$ cat config.mk
export PLATFORM = asap7
export DESIGN_NAME = writeback_unit
export DESIGN_NICKNAME = d
export VERILOG_FILES = /design/src/rtl/writeback_unit.sv
export SDC_FILE = /design/constraint.sdc
export NUM_CORES = 1
export LEC_CHECK = 0
export BUFFER_PORTS_ARGS = -buffer_cell BUFx2_ASAP7_75t_R
export CELL_PAD_IN_SITES_DETAIL_PLACEMENT = 0
export CELL_PAD_IN_SITES_GLOBAL_PLACEMENT = 1
export CORE_MARGIN = 1
export CORE_UTILIZATION = 35
export CORNER = WC
export DETAILED_ROUTE_END_ITERATION = 10
export PLACE_DENSITY_LB_ADDON = 0.08
export SETUP_SLACK_MARGIN = 20.0
export SYNTH_ARGS = -nofsm -noshare
export SYNTH_HDL_FRONTEND = slang
export SYNTH_SLANG_ARGS = --single-unit
$ cat constraint.sdc
# times in ps, capacitances in fF
create_clock -name clk -period 2240 [get_ports clk]
set_input_delay 448 -clock clk [delete_from_list [all_inputs] [get_ports clk]]
set_output_delay 448 -clock clk [all_outputs]
set_load 1 [all_outputs]
$ cat src/rtl/writeback_unit.sv
// rtl/writeback_unit.sv - MEM/WB pipeline register, load align/extend, result select and retire counter
// Stalls on outstanding loads and buffers a response that lands while the stage is frozen.
module writeback_unit #(
   parameter int XLEN  = 64,
   parameter int CNT_W = 64
) (
   input  logic             clk,
   input  logic             rst,
   input  logic             stall_W,
   input  logic             flush_W,
   input  logic             Valid_M,
   input  logic             RegWrite_M,
   input  logic [1:0]       ResultSrc_M,
   input  logic [2:0]       Funct3_M,
   input  logic [4:0]       Rd_M,
   input  logic [XLEN-1:0]  ALUResult_M,
   input  logic [XLEN-1:0]  PCPlus4_M,
   input  logic [XLEN-1:0]  ImmExt_M,
   input  logic             mem_rvalid,
   input  logic [XLEN-1:0]  mem_rdata,
   output logic [XLEN-1:0]  Result_W,
   output logic [4:0]       Rd_W,
   output logic             RegWrite_W,
   output logic             Valid_W,
   output logic             wb_stall,
   output logic [CNT_W-1:0] instret,
   output logic             spurious_rvalid
);

   typedef enum logic [1:0] {IDLE, WAIT, HAVE_DATA} state_t;

   state_t          state, state_next;
   logic            regwrite_q;
   logic [1:0]      src_q;
   logic [2:0]      f3_q;
   logic [XLEN-1:0] alu_q, pc4_q, imm_q, ld_buf;
   logic            is_load, data_ok, fire, advance, buf_load, spur_set;

   assign is_load  = Valid_W & (src_q == 2'b01);
   assign data_ok  = (state == HAVE_DATA) | mem_rvalid;
   assign fire     = Valid_W & ~stall_W & (~is_load | data_ok);
   assign wb_stall = is_load & ~data_ok;
   assign advance  = ~stall_W & ~wb_stall;

   always_comb begin
      state_next = state;
      buf_load   = 1'b0;
      spur_set   = 1'b0;
      if (is_load) begin
         case (state)
            IDLE, WAIT: begin
               if (mem_rvalid & stall_W) begin
                  buf_load   = 1'b1;
                  state_next = HAVE_DATA;
               end else if (!mem_rvalid) begin
                  state_next = WAIT;
               end
            end
            HAVE_DATA: if (mem_rvalid) spur_set = 1'b1;
            default:   state_next = IDLE;
         endcase
      end else if (mem_rvalid) begin
         spur_set = 1'b1;
      end
      if (fire) state_next = IDLE;
   end

   always_ff @(posedge clk or posedge rst) begin
      if (rst) begin
         state           <= IDLE;
         ld_buf          <= '0;
         spurious_rvalid <= 1'b0;
         instret         <= '0;
      end else begin
         state <= state_next;
         if (buf_load) ld_buf <= mem_rdata;
         if (spur_set) spurious_rvalid <= 1'b1;
         if (fire) instret <= instret + CNT_W'(1);
      end
   end

   always_ff @(posedge clk or posedge rst) begin
      if (rst) begin
         Valid_W    <= 1'b0;
         regwrite_q <= 1'b0;
         src_q      <= 2'b00;
         f3_q       <= 3'b000;
         Rd_W       <= 5'd0;
         alu_q      <= '0;
         pc4_q      <= '0;
         imm_q      <= '0;
      end else if (advance) begin
         Valid_W    <= Valid_M & ~flush_W;
         regwrite_q <= RegWrite_M;
         src_q      <= ResultSrc_M;
         f3_q       <= Funct3_M;
         Rd_W       <= Rd_M;
         alu_q      <= ALUResult_M;
         pc4_q      <= PCPlus4_M;
         imm_q      <= ImmExt_M;
      end
   end

   // Lane select and extension are done at 64 bits, then truncated to XLEN.
   logic [2:0]      off, f3_eff;
   logic [XLEN-1:0] ld_src, shifted, ld_ext;
   logic [63:0]     sh64, ext64;

   always_comb begin
      off     = (XLEN == 64) ? alu_q[2:0] : {1'b0, alu_q[1:0]};
      ld_src  = (state == HAVE_DATA) ? ld_buf : mem_rdata;
      shifted = ld_src >> {off, 3'b000};
      sh64    = 64'(shifted);
      f3_eff  = f3_q;
      if (XLEN == 32 && (f3_q == 3'b011 || f3_q == 3'b110)) f3_eff = 3'b010;
      case (f3_eff)
         3'b000:  ext64 = {{56{sh64[7]}},  sh64[7:0]};
         3'b001:  ext64 = {{48{sh64[15]}}, sh64[15:0]};
         3'b010:  ext64 = {{32{sh64[31]}}, sh64[31:0]};
         3'b100:  ext64 = {56'd0, sh64[7:0]};
         3'b101:  ext64 = {48'd0, sh64[15:0]};
         3'b110:  ext64 = {32'd0, sh64[31:0]};
         default: ext64 = sh64;
      endcase
      ld_ext = ext64[XLEN-1:0];
   end

   always_comb begin
      case (src_q)
         2'b00:   Result_W = alu_q;
         2'b01:   Result_W = ld_ext;
         2'b10:   Result_W = pc4_q;
         default: Result_W = imm_q;
      endcase
   end

   assign RegWrite_W = fire & regwrite_q & (Rd_W != 5'd0);

endmodule

Yosys cells after proc, flatten, opt, wreduce, memory -nomap -nowiden
Index checks and enable logic that the tools add are counted.
W data, S select, Z words.
{ "word_totals": {"reg_bits": 335, "output_inout_bits": 137} }
{ "classes": {"bitwise": 16, "n_shift": 1, "muxes": 14, "n_reduce_logical": 7, "eq_ne": 11, "addsub": 1} }
{ "ops": {"columns": ["operator", "count"], "rows": [
  ["$pmux W64 S6", 1],
  ["$pmux W64 S3", 1],
  ["$add A64 B1 Y64 const B", 1],
  ["$mux W64", 1],
  ["$shr A64 B6 Y64", 1],
  ["$and A1 B1 Y1", 9],
  ["$eq A3 B3 Y1 const B", 3],
  ["$mux W2", 4],
  ["$mux W1", 6],
  ["$not A1 Y1", 5],
  ["$reduce_bool A5 Y1", 1],
  ["$eq A2 B1 Y1 const B", 2],
  ["$eq A2 B2 Y1 const B", 2],
  ["$logic_not A2 Y1", 2],
  ["$ne A4 B4 Y1 const B", 1],
  ["$pmux W2 S2", 1],
  ["$eq A3 B1 Y1 const B", 1],
  ["$eq A3 B2 Y1 const B", 1],
  ["$logic_not A3 Y1", 1],
  ["$reduce_and A3 Y1", 1],
  ["$ne A2 B2 Y1 const B", 1],
  ["$or A1 B1 Y1", 2],
  ["$reduce_bool A2 Y1", 1],
  ["$reduce_or A2 Y1", 1]
]} }

Longest topological paths before layout
Gate-level depths: netlist of run 1.
{ "depth": {"word_depth": 7, "mapped_depth": 11, "depth_no_buf": 8} }

Worst setup path after synthesis of run 1
OpenSTA, ideal clock, no wires.
{ "synth_timing": {"path_type": "input port to output port", "start": "input mem_rdata[39]", "end": "output Result_W[52]", "arrival_ps": 834.8, "cell_stages": 8, "slack_ps": 957.2, "path_buffers": 1, "cell_sequence": "OA211x2 OR5x1 OA31x2 AO32x1 AND3x1 BUFx2 OR4x1 AND2x2"} }
{ "synth_via": {"elab_chain_len": 4} }
{ "synth_rtl": {"columns": ["element", "line", "rtl"], "rows": [
  ["start, declared", "20", "input logic [XLEN-1:0] mem_rdata,"],
  ["$mux W64", "111", "ld_src = (state == HAVE_DATA) ? ld_buf : mem_rdata;"],
  ["$shr A64 B6 Y64", "112", "shifted = ld_src >> {off, 3'b000};"],
  ["$pmux W64 S6", "116", "case (f3_eff)"],
  ["$pmux W64 S3", "129", "case (src_q)"],
  ["end, declared", "21", "output logic [XLEN-1:0] Result_W,"]
]} }
Every way passes these cells.

Worst setup path after layout of run 1
{ "layout_timing": {"start": "register state[1]", "end": "output Result_W[21]"} }
{ "layout_via": {"elab_chain_len": 5} }
{ "layout_rtl": {"columns": ["element", "line", "rtl"], "rows": [
  ["start, declared", "32", "state_t state, state_next;"],
  ["start signal, assigned", "75", "state <= state_next;"],
  ["$eq A2 B2 Y1", "111", null],
  ["$mux W64", "111", null],
  ["$shr A64 B6 Y64", "112", null],
  ["$pmux W64 S6", "116", null],
  ["$pmux W64 S3", "129", null]
]} }
Every way passes these cells.

==> results.yml, run 1 <==
hold_path:
  hold_start: "spurious_rvalid"
  min_path_cells: 2
  hp-class: "flip-flop to flip-flop"
  hold_path_end: "spurious_rvalid"
power:
  cellLeakagePower_nw: 3050
  powerDensity_nw_per_um2: 1300
  p_int_uw: 290
  p_switching_uw: 146
  netSwitchingFraction_pct: 33.1
  ir_drop_mv: 0.553
  clkPwrFrac_pct: 26.3
  power_frac_comb_pct: 33.9
  seqPwrFrac_pct: 39.8
cells_and_area:
  drive_gt1_share_pct: 39.9
  n_antenna_cell: 0
  syn2layout_area_growth_pct: 18.2
  layout.nets: 2924
  finish.cell_count_without_fillers: 2929
  fin_area_um2: 338
cts:
  cts_hold_buf: 0
  cts_max_level: 1
  cts_root_buffer: "BUFx8"
  cts_buffers: 23
  cts_sinks: 335
  cts_resized: 0
  cts_setup_buffers: 0
  clk_path_buf_depth: 3
  clkLatencyLatePin_ps: 138
  clk_pin_slew_ps: 23
  cts_tree: "done"
sta:
  clock_skew_ps: 15.3
  rsz0062_at_grt: "no"
  fin_ws_ps: 669
  min_period_over_period_pct: 70.1
  worstMarginPinSlew_ps: 281
  slew_violations: 0
  hold_viol: 0
  setup_violations: 0
  timing.fmax_ghz: 0.637
  slew-limit-headroom_pct: 12.2
  period_needed_ps: 1571
  finalSetupTns_ps: 0
die:
  fp.coreArea_um2: 808
  dieHeight_um: 30.6
  die_area_um2: 934
  die_w_um: 30.6
  rows: 105
  io_pins: 410
  start_util_pct: 35.3
setup_path:
  critPathRequiredTime_ps: 1792
  crit_fanout: 51
  rrSetupSlack_ps: 911
  worstSetupStartpoint: "state[1]"
  worst_path_max_delay_cell: "DFFASRHQNx1"
  worstSetupStartpointType: "flip-flop"
  path_cells: "INVx2 > BUFx2 > NAND2x1 > BUFx3 > NOR2x1 > AO21x1 > AO21x1 > OR2x2 > AO32x1 > AO221x1 > BUFx2"
  cpPeakStageDelay_ps: 146
  critical_path_class: "flip-flop to output port"
  arrival_ps: 1123
  critical_path.reg2reg.endpoint: "imm_q[16]"
  rr_startpoint: "state[1]"
  ff2ff_path_depth: 9
  worstSetupEndpointType: "output port"
logic_synthesis:
  synth_seq_area_share_pct: 44.5
  syn_avg_cell_area_um2: 0.142
  synthTopCellsByCount: "DFFASRHQNx1, NAND2x1, OA21x2, BUFx2, INVx1"
  yosys.cell_types.count: 33
  syn_inst: 2016
  synth-seq-cells: 335
  async_reset_ff_share_pct: 100
  synth-xor-area-share_pct: 2.71
  synth_compound_area_share_pct: 25.3
  synth_top_flop_cell: "DFFASRHQNx1"
  synth_top_area_cell: "DFFASRHQNx1"
  synth.area.top_cells: "DFFASRHQNx1, OA21x2, NAND2x1"
  synth_adder_area_share_pct: 0
  yosys.area_share.simple_pct: 21.2
  synth_top_area_share_pct: 44.5
  synth_comb_area_leader: "compound AO/OA/AOI/OAI gates"
  syn-cell-area_um2: 286
  yosysWarnings: 1
  yosysMostFrequentCell: "DFFASRHQNx1"
detailed_routing:
  drc: 0
  first_iter_violations: 624
  dr.pass1.iters: 4
  ant_nets: 0
  routed_via_density: 7.58
  wl_um: 9220
  wl_per_cell_um: 3.15
  vias: 22215
outcome:
  status: "complete, no violations"
placed_design:
  place_ws_ps: 798
  io_buffers: 409
  gp_congestion: 0.594
  dp_cells: 2889
  dpl_cell_area_um2: 329
  place_hpwl_um: 6860
global_route:
  grt_pass1_wl_um: 13000
  overflow: 0
  first_global_vias: 19819
  track_usage_pct: 11.5
  grt_max_degree: 99
flow_run:
  cap_violations: 0
-- final cells by class --
type | count | area, um2
multi-input cells | 1376 | 140
tie cells | 335 | 14.7
well taps | 263 | 7.67
clock buffers | 32 | 8.19
fillers | 4304 | 471
clock inverters | 8 | 0.816
flip-flops and latches | 335 | 127
repair buffers | 440 | 32.7
inverters | 140 | 6.30
-- power groups by stage --
| stage | sequential, mW | combinational, mW | clock (mW) |
|---|---|---|---|
| final | 0.175 | 0.149 | 0.115 |
| after global placement | 0.176 | 0.148 | 0 |
| after CTS | 0.175 | 0.149 | 0.118 |
| after floorplan | 0.176 | 0.114 | 0 |
| after detailed placement | 0.177 | 0.148 | 0 |
| after global routing | 0.176 | 0.156 | 0.122 |
-- worst max-delay path: cells and delay by family, from the launching register on --
kind | cells | cell delay (ps)
buffers and inverters | 4 | 350
AND/OR/NAND/NOR | 3 | 224
AO/OA/AOI/OAI | 4 | 214
flip-flops | 1 | 146
-- kinds of logic (layout without fill, tap and decap cells) --
group,after synthesis,in the layout
buffers and inverters,304,620
and+or+nand+nor,676,676
xor gates and xnor gates,48,48
other,1,335
DFF,335,335
AOI/OAI and AO/OA,652,652
-- how the worst max path moves through the flow --
stage | endpoint | cells after the start
4_1_cts | Result_W[16] | 11
2_1_floorplan | Rd_W[0] | 1
6_report | Result_W[21] | 11
5_1_grt | Result_W[19] | 11
3_5_place_dp | Result_W[23] | 9
3_3_place_gp | Result_W[23] | 9
-- cell usage in the layout (no fill, tap or decap), types with 30 or more instances in the layout --
master,Yosys,final
NOR2x1,30,30
BUFx2,162,425
DFFASRHQNx1,335,335
OA211x2,88,88
NAND2x1,322,322
OR2x2,33,33
OR4x1,39,39
TIEHIx1,1,335
AO21x1,121,119
AND2x2,98,98
AOI21x1,35,35
OR3x1,56,56
INVx1,140,134
XNOR2x2,45,45
AO221x1,43,43
AND3x1,66,66
OA21x2,290,290
-- flip-flops by register name, summed over array words and instances, names as in the netlist, 2 cells and up --
| name | cells |
|---|---|
| Rd_W | 5 |
| alu_q | 64 |
| f3_eff | 3 |
| imm_q | 64 |
| instret | 64 |
| ld_buf | 64 |
| pc4_q | 64 |
| src_q | 2 |
| state | 2 |
-- layer usage --
layer | wire length [um] | track usage [%]
M5 | 566 | 4.32
M4 | 1130 | 5.25
M6 | 0 | 0
M2 | 3520 | 26.8
M3 | 4010 | 20.6
M7 | 0 | 0
-- through the flow --
stage                     hold WS [ps]  util (%)  total power [mW]
after floorplan                   99.0         -             0.290
after global placement            98.3      40.7             0.325
after detailed placement          98.9      40.7             0.325
after CTS                         98.8      41.8             0.441
after global routing               103      41.8             0.454
final                             99.0      41.8             0.439
Power figures use the tool's default switching activity.
==> inputs of run 2 (changes only) <==
- clock period: 2240 -> 1530 ps (I/O delays scaled with it)
==> results.yml, run 2 (synthesis gave the netlist of run 1 again) <==
cells_and_area:
  syn2layout_area_growth_pct: 18.5
  final_cell_mix: "BUFx2, DFFASRHQNx1, TIEHIx1"
  layout.nets: 2925
  final_core_util_pct: 41.9
  final_common_cell: "BUFx2"
  drive_gt1_share_pct: 39.9
  n_antenna_cell: 0
power:
  clkPwrFrac_pct: 26.9
  p_int_uw: 430
  p_switching_uw: 215
  seqPwrFrac_pct: 39.6
  powerDensity_nw_per_um2: 1910
  netSwitchingFraction_pct: 33.2
  ir_drop_mv: 0.892
  power_frac_comb_pct: 33.5
  cellLeakagePower_nw: 3060
cts:
  cts_root_buffer: "BUFx8"
  cts_setup_buffers: 0
  cts_hold_buf: 0
  clk_pin_slew_ps: 25
  cts_buffers: 23
  cts_tree: "done"
  cts_sinks: 335
  clkLatencyLatePin_ps: 140
  clk_path_buf_depth: 3
  cts_max_level: 1
  cts_resized: 0
sta:
  clock_skew_ps: 15.2
  finalHoldWorstSlack_ps: 100
  timing.fmax_ghz: 0.726
  finalSetupTns_ps: 0
  period_needed_ps: 1378
  slew-limit-headroom_pct: 9.34
  setup_violations: 0
  worstMarginPinSlew_ps: 290
  rsz0062_at_grt: "no"
  min_period_over_period_pct: 90.1
  hold_viol: 0
  slew_violations: 0
setup_path:
  path_common_cell: "OA211x2"
  path_cells: "INVx2 > NAND2x1 > OA211x2 > OA21x2 > OA211x2 > AO21x2 > NOR2x1 > AOI221x1 > BUFx2"
  worstSetupEndpointType: "output port"
  path_buf_inv: 2
  critPathRequiredTime_ps: 1224
  worst_path_max_delay_cell: "NAND2x1"
  worstSetupStartpointType: "flip-flop"
  cpLargestDelayFamily: "compound AO/OA/AOI/OAI gates"
  critical_path_class: "flip-flop to output port"
  critical_path.reg2reg.endpoint: "instret[60]"
  rrSetupSlack_ps: 424
  cpPeakStageDelay_ps: 183
  arrival_ps: 1072
  ff2ff_path_depth: 10
  rr_startpoint: "state[1]"
  crit_fanout: 38
outcome:
  status: "complete, no violations"
die:
  io_pins: 410
  die_area_um2: 934
  dieHeight_um: 30.6
  fp.coreArea_um2: 808
  die_w_um: 30.6
  rows: 105
  start_util_pct: 35.3
detailed_routing:
  dr.pass1.iters: 4
  vias: 22278
  drc: 0
  wl_um: 9150
  ant_nets: 0
  wl_per_cell_um: 3.12
  routed_via_density: 7.61
  first_iter_violations: 564
global_route:
  first_global_vias: 19736
  grt_max_degree: 83
  grt_pass1_wl_um: 12900
  overflow: 0
  track_usage_pct: 11.3
hold_path:
  hold_start: "spurious_rvalid"
  hold_path_end: "spurious_rvalid"
  min_path_cells: 2
  hp-class: "flip-flop to flip-flop"
placed_design:
  place_hpwl_um: 6780
  gp_congestion: 0.587
  io_buffers: 409
flow_run:
  cap_violations: 0
## run 2: cell count changes in the layout (fill, tap and decap cells not counted), sizes merged
cell | previous run | this run
INV | 148 | 145
CKINVDC | 0 | 2
BUF | 472 | 473
## run 2: power by group through the flow
| stage | sequential [mW] | clock [mW] | combinational [mW] |
|---|---|---|---|
| 5_1_grt | 0.259 | 0.184 | 0.228 |
| 2_1_floorplan | 0.255 | 0 | 0.166 |
| 3_5_place_dp | 0.259 | 0 | 0.217 |
| 6_report | 0.256 | 0.175 | 0.217 |
| 4_1_cts | 0.256 | 0.178 | 0.218 |
| 3_3_place_gp | 0.259 | 0 | 0.217 |
## run 2: per-stage QoR
| stage | setup WS (ps) | total power, mW | std cells | instance area [um2] |
|---|---|---|---|---|
| final | 152 | 0.648 | 2929 | 339 |
| after global routing | 96.3 | 0.671 | 2929 | 339 |
| after CTS | 151 | 0.652 | 2929 | 339 |
| after detailed placement | 315 | 0.476 | 2890 | 329 |
| after global placement | 329 | 0.476 | 2890 | 329 |
| after floorplan | 419 | 0.422 | 2350 | 300 |
## run 2: per-layer routing
| layer | vias to the layer above | GRT usage (%) | wire [um] |
|---|---|---|---|
| M5 | 8 | 3.64 | 503 |
| M4 | 290 | 4.39 | 946 |
| M1 | 7867 | - | - |
| M6 | 2 | 0.0467 | 4 |
| M7 | - | 0 | 0 |
| M2 | 12826 | 27.6 | 3710 |
| M3 | 1285 | 20.5 | 3980 |
## run 2: layout make-up
type / instances / area [um2]
Tie cell: 335 / 14.7
Clock inverter: 7 / 1.18
Sequential cell: 335 / 127
Clock buffer: 32 / 8.56
Fill cell: 4286 / 470
Multi-Input combinational cell: 1376 / 140
Inverter: 140 / 6.33
Tap cell: 263 / 7.67
Timing Repair Buffer: 441 / 32.8
## run 2: worst reg2reg max path, delay by kind of cell (launching register included)
kind / cells / stage delay (ps)
and+or+nand+nor: 5 / 569
buffers and inverters: 3 / 281
DFF: 1 / 144
xor gates and xnor gates: 1 / 23
AOI/OAI and AO/OA: 1 / 51
## run 2: worst max-delay path by stage
| stage | slack, ps | start | depth (start not counted) | endpoint |
|---|---|---|---|---|
| after floorplan | 419 | rst | 1 | Rd_W[0] |
| after global placement | 329 | state[1] | 10 | Result_W[34] |
| after detailed placement | 315 | state[1] | 9 | Result_W[28] |
| after CTS | 151 | state[1] | 9 | Result_W[28] |
| after global routing | 96 | state[1] | 9 | Result_W[28] |
| final | 152 | state[1] | 9 | Result_W[28] |
==> inputs of run 3 (changes only) <==
- PLACE_DENSITY: unset -> 0.77
- PLACE_DENSITY_LB_ADDON: 0.08 -> unset
==> results.yml, run 3 (synthesis gave the netlist of run 1 again) <==
detailed_routing:
  drc: 0
  wl_um: 8770
  m4_length_um: 993
  ant_nets: 0
  dr.pass1.iters: 4
  vias: 22343
  wl_per_cell_um: 2.99
  dr_wl_m3_um: 3880
  first_iter_violations: 696
  wl_m2_um: 3410
  routed_via_density: 7.62
setup_path:
  worstSetupEndpointType: "output port"
  crit_fanout: 38
  worstSetupStartpointType: "flip-flop"
  critPathRequiredTime_ps: 1224
  critical_path_class: "flip-flop to output port"
  arrival_ps: 1076
global_route:
  grt_max_degree: 93
  first_global_vias: 19615
  grt_pass1_wl_um: 12500
  track_usage_pct: 10.9
  overflow: 0
sta:
  finalSetupTns_ps: 0
  finalHoldWorstSlack_ps: 101
  slew_violations: 0
  rsz0062_at_grt: "no"
  clock_skew_ps: 17.0
  hold_viol: 0
  worstMarginPinSlew_ps: 295
  timing.fmax_ghz: 0.724
  setup_violations: 0
  period_needed_ps: 1382
  slew-limit-headroom_pct: 7.91
  min_period_over_period_pct: 90.3
cts:
  cts_setup_buffers: 0
  clk_path_buf_depth: 3
  cts_max_level: 1
  cts_hold_buf: 0
  cts_sinks: 335
  cts_tree: "done"
  cts_resized: 0
  cts_buffers: 22
  clkLatencyLatePin_ps: 140
  cts_root_buffer: "BUFx8"
  clk_pin_slew_ps: 24
outcome:
  status: "complete, no violations"
placed_design:
  gp_congestion: 0.594
  place_hpwl_um: 6650
  dp_cells: 2892
  io_buffers: 409
  dpl_cell_area_um2: 329
power:
  netSwitchingFraction_pct: 33.5
  cellLeakagePower_nw: 3050
  p_switching_uw: 213
  powerDensity_nw_per_um2: 1880
  seqPwrFrac_pct: 40.2
  ir_drop_mv: 0.793
  power_frac_comb_pct: 34.0
  clkPwrFrac_pct: 25.7
  p_int_uw: 420
cells_and_area:
  layout.nets: 2926
  syn2layout_area_growth_pct: 18.3
  final_cell_mix: "BUFx2, DFFASRHQNx1, TIEHIx1"
  final_common_cell: "BUFx2"
  drive_gt1_share_pct: 39.9
  seqCellArea_um2: 127
  multiInputGateArea_um2: 140
  fin_area_um2: 338
  fill_cells: 4007
  finish.cell_count_without_fillers: 2932
  n_antenna_cell: 0
hold_path:
  hp-class: "flip-flop to flip-flop"
die:
  io_pins: 410
  die_w_um: 30.6
  fp.coreArea_um2: 808
  dieHeight_um: 30.6
  start_util_pct: 35.3
  rows: 105
  die_area_um2: 934
flow_run:
  cap_violations: 0
[run 3: power by group through the flow]
stage          logic [mW]  clock network, mW  registers, mW
5_1_grt             0.227              0.173          0.258
3_3_place_gp        0.214                  0          0.258
2_1_floorplan       0.166                  0          0.255
4_1_cts             0.216              0.166          0.256
3_5_place_dp        0.215                  0          0.259
6_report            0.217              0.164          0.256
[run 3: final timing paths]
kind                            startpoint         endpoint  slack [ps]  cells past startpoint
setup / recovery                  state[1]     Result_W[39]         148                     11
hold / removal             spurious_rvalid  spurious_rvalid         101                      2
max in group asynchronous              rst       ld_buf[19]         882                      4
min in group asynchronous              rst          Rd_W[1]         194                      2
setup reg to reg                  state[1]      instret[60]         577                      8
hold reg to reg            spurious_rvalid  spurious_rvalid         101                      2
[run 3: routing by layer]
metal	up-vias	track usage [%]
M1	7873	-
M7	-	0
M4	267	3.45
M2	12574	27.0
M5	2	3.61
M3	1627	19.9
M6	0	0
[run 3: layout make-up]
class | instances | area share, %
clock inverters | 12 | 0.427
repair buffers | 443 | 9.75
flip-flops and latches | 335 | 37.6
inverters | 140 | 1.87
tie cells | 335 | 4.34
well taps | 263 | 2.27
multi-input cells | 1376 | 41.5
clock buffers | 28 | 2.23
[run 3: stage by stage]
stage	power, mW	utilization (%)	setup WS (ps)
after floorplan	0.422	-	419
after global placement	0.473	40.7	340
after detailed placement	0.474	40.7	322
after CTS	0.638	41.8	167
after global routing	0.657	41.8	126
final	0.636	41.8	148
[run 3: worst max-delay path, stage by stage (launching register included)]
cell and delay [ps]:
DFFASRHQNx1 144, INVx2 120, NAND2x1 85, BUFx3 86
OA211x2 68, OR3x1 45, OA211x2 61, AO21x2 80
BUFx2 87, OR4x1 70, AND2x2 33, BUFx2 29
